[config.mk]
export PLATFORM = asap7
export DESIGN_NAME = bcd_to_bin_conv
export DESIGN_NICKNAME = d
export VERILOG_FILES = /design/src/rtl/bcd_to_bin_conv.sv
export SDC_FILE = /design/constraint.sdc
export NUM_CORES = 1
export LEC_CHECK = 0
export BUFFER_PORTS_ARGS = -buffer_cell BUFx4_ASAP7_75t_R
export CAP_MARGIN = 10
export CORE_MARGIN = 0.75
export CORE_UTILIZATION = 25
export CORNER = TC
export DETAILED_ROUTE_END_ITERATION = 12
export GPL_TIMING_DRIVEN = 0
export PLACE_DENSITY_LB_ADDON = 0.15
export SYNTH_ARGS = -nofsm -noshare
export SYNTH_HDL_FRONTEND = slang
export SYNTH_SLANG_ARGS = --single-unit
[constraint.sdc]
# times in ps, capacitances in fF
create_clock -name CLK -period 465 [get_ports CLK]
set_input_delay 0 -clock CLK [delete_from_list [all_inputs] [get_ports CLK]]
set_output_delay 0 -clock CLK [all_outputs]
set_load 5 [all_outputs]
[src/rtl/bcd_to_bin_conv.sv]
// BCD-to-binary converter using reverse double-dabble, one shift per clock.
// Ports: CLK, RST_N, START, BCDIN in; BIN, DONE, BUSY, OVF, ERR out.
module bcd_to_bin_conv #(
  parameter int NDIG  = 4,
  parameter int OUT_W = 11
) (
  input  logic              CLK,
  input  logic              RST_N,
  input  logic              START,
  input  logic [4*NDIG-1:0] BCDIN,
  output logic [OUT_W-1:0]  BIN,
  output logic              DONE,
  output logic              BUSY,
  output logic              OVF,
  output logic              ERR
);

  localparam int LW = 4 * NDIG;
  localparam int SW = 8 * NDIG;
  localparam int XW = (LW > OUT_W) ? LW : OUT_W;

  localparam logic [XW-1:0] MAXV = XW'({OUT_W{1'b1}});
  localparam logic [4:0]    LAST = 5'(LW - 1);

  typedef enum logic [1:0] {
    S_IDLE,
    S_CONV,
    S_FIN
  } state_e;

  state_e           state_q, state_d;
  logic [SW-1:0]    sr_q, sr_d;
  logic [4:0]       itc_q, itc_d;
  logic             errf_q, errf_d;
  logic [OUT_W-1:0] bin_q, bin_d;
  logic             done_q, done_d;
  logic             ovf_q, ovf_d;
  logic             err_q, err_d;

  logic [SW-1:0]    sr_shift;
  logic [XW-1:0]    low_ext;
  logic             low_ovf;

  function automatic logic bad_digit(
    input logic [LW-1:0] v
  );
    logic b;
    b = 1'b0;
    for (int i = 0; i < NDIG; i++) begin
      if (v[4*i +: 4] > 4'd9) b = 1'b1;
    end
    return b;
  endfunction

  // Per-nibble correction, no carries across digits.
  function automatic logic [LW-1:0] fix_digits(
    input logic [LW-1:0] v
  );
    logic [LW-1:0] r;
    r = v;
    for (int i = 0; i < NDIG; i++) begin
      if (v[4*i+3]) r[4*i +: 4] = v[4*i +: 4] - 4'd3;
    end
    return r;
  endfunction

  assign sr_shift = sr_q >> 1;
  assign low_ext  = XW'(sr_q[LW-1:0]);
  assign low_ovf  = (low_ext > MAXV);

  always_comb begin
    state_d = state_q;
    sr_d    = sr_q;
    itc_d   = itc_q;
    errf_d  = errf_q;
    bin_d   = bin_q;
    ovf_d   = ovf_q;
    err_d   = err_q;
    done_d  = 1'b0;
    unique case (state_q)
      S_IDLE: begin
        if (START) begin
          sr_d  = {BCDIN, {LW{1'b0}}};
          itc_d = 5'd0;
          if (bad_digit(BCDIN)) begin
            errf_d  = 1'b1;
            state_d = S_FIN;
          end else begin
            errf_d  = 1'b0;
            state_d = S_CONV;
          end
        end
      end
      S_CONV: begin
        sr_d  = {fix_digits(sr_shift[SW-1:LW]),
                 sr_shift[LW-1:0]};
        itc_d = itc_q + 5'd1;
        if (itc_q == LAST) state_d = S_FIN;
      end
      S_FIN: begin
        done_d  = 1'b1;
        state_d = S_IDLE;
        if (errf_q) begin
          bin_d = '0;
          ovf_d = 1'b0;
          err_d = 1'b1;
        end else begin
          err_d = 1'b0;
          ovf_d = low_ovf;
          bin_d = low_ovf ? {OUT_W{1'b1}}
                          : low_ext[OUT_W-1:0];
        end
      end
      default: state_d = S_IDLE;
    endcase
  end

  always_ff @(posedge CLK or negedge RST_N) begin
    if (!RST_N) begin
      state_q <= S_IDLE;
      sr_q    <= '0;
      itc_q   <= '0;
      errf_q  <= 1'b0;
      bin_q   <= '0;
      done_q  <= 1'b0;
      ovf_q   <= 1'b0;
      err_q   <= 1'b0;
    end else begin
      state_q <= state_d;
      sr_q    <= sr_d;
      itc_q   <= itc_d;
      errf_q  <= errf_d;
      bin_q   <= bin_d;
      done_q  <= done_d;
      ovf_q   <= ovf_d;
      err_q   <= err_d;
    end
  end

  assign BIN  = bin_q;
  assign DONE = done_q;
  assign OVF  = ovf_q;
  assign ERR  = err_q;
  assign BUSY = (state_q != S_IDLE);

endmodule

==> flow_summary_export.csv, run 1 <==
group,metric,value,unit
min_path,min_path_cells,5,
worst_setup_path,startpoint_type,"flip-flop",
synth,ys_seq_area_share,52.27,%
worst_setup_path,cp-end-kind,"flip-flop",
die,pin_count,34,
worst_setup_path,cp_cell_sequence,"BUFx6f -> INVx4 -> OR3x1 -> BUFx2 -> AO21x1 -> OAI21x1",
power,powerDensity,8897,nW/µm²
route,dr.pass1.iters,3,
die,die_area,196.4,µm²
place,place_area,47.53,µm²
cts,cts_tree,"built",
sta,fmax,4.093,GHz
worst_setup_path,worstPathArrival,288,ps
min_path,hp-start,"BCDIN[8]",
sta,finalSetupViolCount,0,
finish,syn2layout_area_growth,28.96,%
power,ir_drop,1733,µV
place,post-dp-hpwl,545.1,µm
global_route,grt_pass1_wl,1273,µm
synth,synth_largest_area_cell,"DFFASRHQNx1",
sta,finalCriticalPeriod,244.3,ps
min_path,min_to,"sr_q[24]$_DFFE_PN0P_",
global_route,grt_max_degree,55,
synth,avgSynthCellArea,0.1618,µm²
place,portBuffers,33,
global_route,grt_pass1_vias,2521,
finish,fill_cells,759,
global_route,grt.overflow.total,0,
sta,final-max-slew-violation-count,0,
synth,synth_area_leaders,"DFFASRHQNx1, OAI22x1, OAI21x1",
worst_setup_path,slowest_stage,"DFFASRHQNx1",
finish,nets,380,
cts,cts_max_level,2,
cts,clkLatencyLatePin,61,ps
finish,design_area,50.51,µm²
cts,cts_made_buffers,5,
synth,synth.distinct_cells,29,
route,wire_per_inst,1.722,µm
finish,mostFrequentLayoutCells,"DFFASRHQNx1, TIEHIx1, BUFx4",
place,gp_congestion,0.5082,
flow_run,max_cap_viol_count,0,
min_path,min-delay-path-class,"in -> reg",
place,dp.cells,420,
cts,cts_sinks,54,
synth,syn_area,39.16,µm²
cts,path_clk_slew,32,ps
cts,ctsResizeCount,0,
worst_setup_path,required,508,ps
worst_setup_path,cp_max_fo,10,
global_route,grtUsageTotal,5.177,%
sta,finClkSkew,4.009,ps
sta,hold_ws,1.352,ps
sta,slew_headroom,23.80,%
die,die_w,14.02,µm
finish,drive_gt1_share,34.81,%
sta,hold_viol_final,0,
die,core_area,154.9,µm²
sta,tightest_slew,243.8,ps
route,drt-initial-drc-count,81,
worst_setup_path,r2r_setup_slack,221,ps
worst_setup_path,rr_startpoint,"state_q[0]$_DFFE_PN0P_",
worst_setup_path,cpPeakStageDelay,63,ps
sta,tns,0,ps
route,drc,0,
power,power.leakage,33.80,nW
sta,fin_crit_sh,52.55,%
route,ant_nets,0,
synth,yosysWarnings,1,
route,viasPerCell,5.852,
worst_setup_path,r2r_end,"BIN[3]$_DFFE_PN0P_",
die,start_util,25.28,%
finish,instances_no_fill,454,
cts,clock_path_buffers,2,
synth,synth_top_cell_area_share,52.27,%
cts,cts-root-buf,"BUFx4",
die,die_y,14.02,µm
synth,syn_inst,242,
worst_setup_path,r2r_cells,6,
outcome,status,"complete, no violations",
synth,ys_ff_latch,54,
finish,antennaDiodeCount,0,
worst_setup_path,critical_path_class,"reg -> reg",
sta,rsz0062_at_grt,"false",
die,rows,46,
route,drt_wl_total,782,µm
route,vias,2657,
## timing repair
item / 4_1_cts / 5_1_grt
hold buffers: 26 / 0
endpoints found under the hold margin: 70 / 0
setup buffers: 0 / 0
## worst max-delay path by stage
stage                                 startpoint                   end  slack [ps]  cells after the start
after global routing      state_q[0]$_DFFE_PN0P_    BIN[3]$_DFFE_PN0P_         214                      6
after floorplan           state_q[1]$_DFFE_PN0P_  sr_q[24]$_DFFE_PN0P_         239                      7
after detailed placement  state_q[0]$_DFFE_PN0P_    BIN[3]$_DFFE_PN0P_         220                      6
final                     state_q[0]$_DFFE_PN0P_    BIN[3]$_DFFE_PN0P_         221                      6
after CTS                 state_q[0]$_DFFE_PN0P_    BIN[3]$_DFFE_PN0P_         221                      6
after global placement    state_q[0]$_DFFE_PN0P_    BIN[3]$_DFFE_PN0P_         221                      6
## metrics by stage
stage | power [mW] | worst slack, ps | util (%)
after floorplan | 0.3357 | 239.2 | -
after global placement | 0.3733 | 220.9 | 30.68
after detailed placement | 0.3734 | 220.1 | 30.68
after CTS | 0.4536 | 221.5 | 32.60
after global routing | 0.4687 | 214.2 | 32.60
final | 0.4494 | 220.7 | 32.60
## report_power, final
group          leakage, nW  internal (mW)  switching, mW
logic                 24.3         0.0998         0.0982
clock network         1.05         0.0294         0.0473
registers             8.47          0.145         0.0301
total                 33.8          0.274          0.176
## synthesized netlist by cell type
cell	number
OR3x1	15
OAI22x1	17
TIEHIx1	1
AND3x1	4
AO221x1	3
AO32x1	1
BUFx2	6
NAND2x1	9
OAI21x1	17
INVx1	31
NOR2x1	4
BUFx6f	5
OA21x2	12
AO22x1	1
INVx4	2
NAND2x2	1
OR4x1	2
AND5x1	1
XOR2x2	1
AO21x1	13
AOI211x1	3
OA211x2	9
BUFx3	4
XNOR2x2	6
OA222x2	2
DFFASRHQNx1	54
OR2x2	5
AOI21x1	7
AND2x2	6
## worst max-delay path: cells and delay by family, from the launching register on
family | cells | cell delay (ps)
buffers and inverters | 3 | 78
AND/OR/NAND/NOR | 1 | 42
flip-flops | 1 | 63
AO/OA/AOI/OAI | 2 | 38
## routing by layer
metal,global-route usage (%),part of all wire (%),routed length (µm)
M4,1.756,5.8,45
M6,0,0,0
M7,0,0,0
M3,10.15,47,370
M5,1.153,1.4,11
M2,12.23,45,355
## cells by family after synthesis
kind of cell              synth area share [%]
AOI/OAI and AO/OA                        26.17
DFF                                      52.27
buffers and inverters                    7.781
and+or+nand+nor                          10.80
xor gates and xnor gates                 2.867
other                                   0.1117
## registers in the layout (all words and copies together), names as in the netlist
signal   cells
state_q      2
itc_q        5
BIN         11
OVF          1
DONE         1
errf_q       1
ERR          1
sr_q        32
## area by class of cell
type | count | area, µm² | share of cell area, %
well taps | 92 | 2.683 | 5.312
clock buffers | 6 | 0.6853 | 1.357
multi-input cells | 139 | 15.60 | 30.89
flip-flops and latches | 54 | 20.47 | 40.53
tie cells | 54 | 2.362 | 4.677
inverters | 33 | 1.531 | 3.031
clock inverters | 2 | 0.3937 | 0.7794
repair buffers | 59 | 5.263 | 10.42
plain buffers | 15 | 1.516 | 3.002
(Power assumes the default switching activity.)
==> inputs of run 2 (changes only) <==
Clock period 465 ps to 210 ps, I/O delays scaled along.
==> run 2 against run 1 <==
  * The flow now finishes with violations (negative setup slack)
  * Power is 130% higher
  * Sequential power is 120% higher
  * Die area stayed put
  * Via count is 3.5% higher
  * Clock power is 120% higher
  * Clock skew is 0.41 ps higher
  * Sequential share of layout area is 2.2 points lower
  * Final cell count is 5.3% higher
  * Global-route usage is 0.36 points higher
  * First-iteration DRC count is 63% lower
  * Wire length is 6.9% higher
  * Highest routed layer unchanged
==> flow_summary_export.csv, run 2 (synthesis gave the netlist of run 1 again) <==
group,metric,value,unit
outcome,status,"complete, but fails checks",
outcome,violations,"negative setup slack",
sta,finClkSkew,4.416,ps
sta,finalCriticalPeriod,224.4,ps
global_route,grt_pass1_vias,2676,
place,post-dp-hpwl,545.3,µm
cts,clkLatencyLatePin,62,ps
route,vias,2751,
worst_setup_path,r2r_setup_slack,-14,ps
die,rows,46,
cts,cts_max_level,2,
finish,syn2layout_area_growth,36.45,%
worst_setup_path,critical_path.top_delay_family,"buffers and inverters",
die,die_y,14.02,µm
flow_run,max_cap_viol_count,0,
cts,cts_tree,"built",
finish,largest_register,"sr_q",
sta,slew_headroom,16.35,%
worst_setup_path,startpoint_type,"flip-flop",
sta,fin_crit_sh,106.9,%
worst_setup_path,cpPeakStageDelay,64,ps
global_route,grt_max_degree,55,
route,m2Wirelength,334,µm
sta,worst_slack,-14.43,ps
worst_setup_path,worst-path-stages,7,
worst_setup_path,worstPathArrival,268,ps
worst_setup_path,slowest_stage,"DFFASRHQNx1",
route,wire_per_inst,1.749,µm
global_route,grt.overflow.total,0,
cts,cts-root-buf,"BUFx4",
power,powerDensity,19490,nW/µm²
sta,hold_viol_final,0,
die,pin_count,34,
route,drt_wl_total,836,µm
route,wl_m3,437,µm
place,portBuffers,33,
global_route,grt_pass1_wl,1349,µm
finish,mostFrequentLayoutCells,"DFFASRHQNx1, TIEHIx1, BUFx4",
worst_setup_path,cp_max_fo,6,
sta,tightest_slew,267.7,ps
finish,design_area,53.44,µm²
route,drc,0,
worst_setup_path,required,254,ps
die,start_util,25.28,%
worst_setup_path,critPathLaunch,"state_q[1]$_DFFE_PN0P_",
finish,largest_reg_flops,32,
cts,clock_path_buffers,2,
sta,finalSetupViolCount,41,
global_route,grtUsageTotal,5.540,%
worst_setup_path,crit_end,"sr_q[24]$_DFFE_PN0P_",
worst_setup_path,r2r_cells,7,
place,place_area,47.73,µm²
worst_setup_path,cp_cell_sequence,"BUFx6f -> INVx6 -> AO21x1 -> BUFx6f -> BUFx12f -> AO221x1 -> OAI21x1",
worst_setup_path,cp-end-kind,"flip-flop",
route,dr.pass1.iters,3,
worst_setup_path,r2r_end,"sr_q[24]$_DFFE_PN0P_",
sta,final-max-slew-violation-count,0,
die,core_area,154.9,µm²
finish,drive_gt1_share,39.12,%
cts,cts_made_buffers,5,
sta,fmax,4.456,GHz
power,power.leakage,38.98,nW
cts,path_clk_slew,32,ps
worst_setup_path,critical_path_class,"reg -> reg",
finish,antennaDiodeCount,0,
die,die_area,196.4,µm²
sta,tns,-341.9,ps
worst_setup_path,path_buf_inv,4,
route,drt-initial-drc-count,30,
min_path,min-delay-path-class,"in -> reg",
place,gp_congestion,0.5113,
worst_setup_path,crit_path_frequent_cell,"BUFx6f",
sta,rsz0062_at_grt,"true",
route,wl_m4,46,µm
worst_setup_path,rr_startpoint,"state_q[1]$_DFFE_PN0P_",
route,viasPerCell,5.755,
power,ir_drop,6358,µV
route,ant_nets,0,
cts,cts_sinks,54,
finish,nets,404,
die,die_w,14.02,µm
place,place_ws,-27.97,ps
[run 2: worst min path at each step]
stage               cells after the start                   end  startpoint
floorplan                               0    BIN[0]$_DFFE_PN0P_       RST_N
global placement                        1        DONE$_DFF_PN0_       RST_N
detailed placement                      1    BIN[4]$_DFFE_PN0P_       RST_N
CTS                                     4  sr_q[17]$_DFFE_PN0P_    BCDIN[1]
global route                            5  sr_q[24]$_DFFE_PN0P_    BCDIN[8]
finish                                  5  sr_q[24]$_DFFE_PN0P_    BCDIN[8]
[run 2: worst reg2reg max path: cells and delay by family, from the launching register on]
family          cells  stage delay, ps
flops               1              64
buf+inv             4              74
compound gates      3              69
[run 2: layout make-up]
cell class,instances,area [µm²]
Fill cell,770,101.5
Sequential cell,54,20.47
Multi-Input combinational cell,139,15.62
Timing Repair Buffer,83,7.757
Tap cell,92,2.683
Tie cell,54,2.362
Buffer,15,1.954
Inverter,33,1.589
Clock buffer,5,0.5103
Clock inverter,3,0.4957
[run 2: stage by stage]
| step | total power [mW] | instances | hold slack (ps) | util, % |
|---|---|---|---|---|
| 2_1_floorplan | 0.7486 | 295 | -21.16 | - |
| 3_3_place_gp | 0.8321 | 420 | 32.22 | 30.81 |
| 3_5_place_dp | 0.8333 | 420 | 32.00 | 30.81 |
| 4_1_cts | 1.037 | 471 | 0.02569 | 33.95 |
| 5_1_grt | 1.086 | 478 | 0.1276 | 34.49 |
| 6_report | 1.042 | 478 | 0.5530 | 34.49 |
[run 2: timing repair]
action / 4_1_cts / 5_1_grt
cloned: 1 / 2
resized for setup: 12 / 9
endpoints found under the setup margin: 44 / 54
pin swaps: 8 / 3
setup buffers: 14 / 3
endpoints found under the hold margin: 71 / 2
hold buffers: 28 / 2
[run 2: routing by layer]
layer	vias to the layer above	part of all wire [%]	track usage (%)
M1	1063	-	-
M2	1571	40	11.96
M3	97	52	11.62
M4	20	5.5	1.654
M5	0	2.0	1.708
M6	0	0	0
M7	-	0	0
[run 2: where the power goes]
part / total [mW] / switching, mW / internal [mW]
combinational: 0.490 / 0.230 / 0.261
sequential: 0.387 / 0.0667 / 0.320
clock: 0.165 / 0.112 / 0.0525
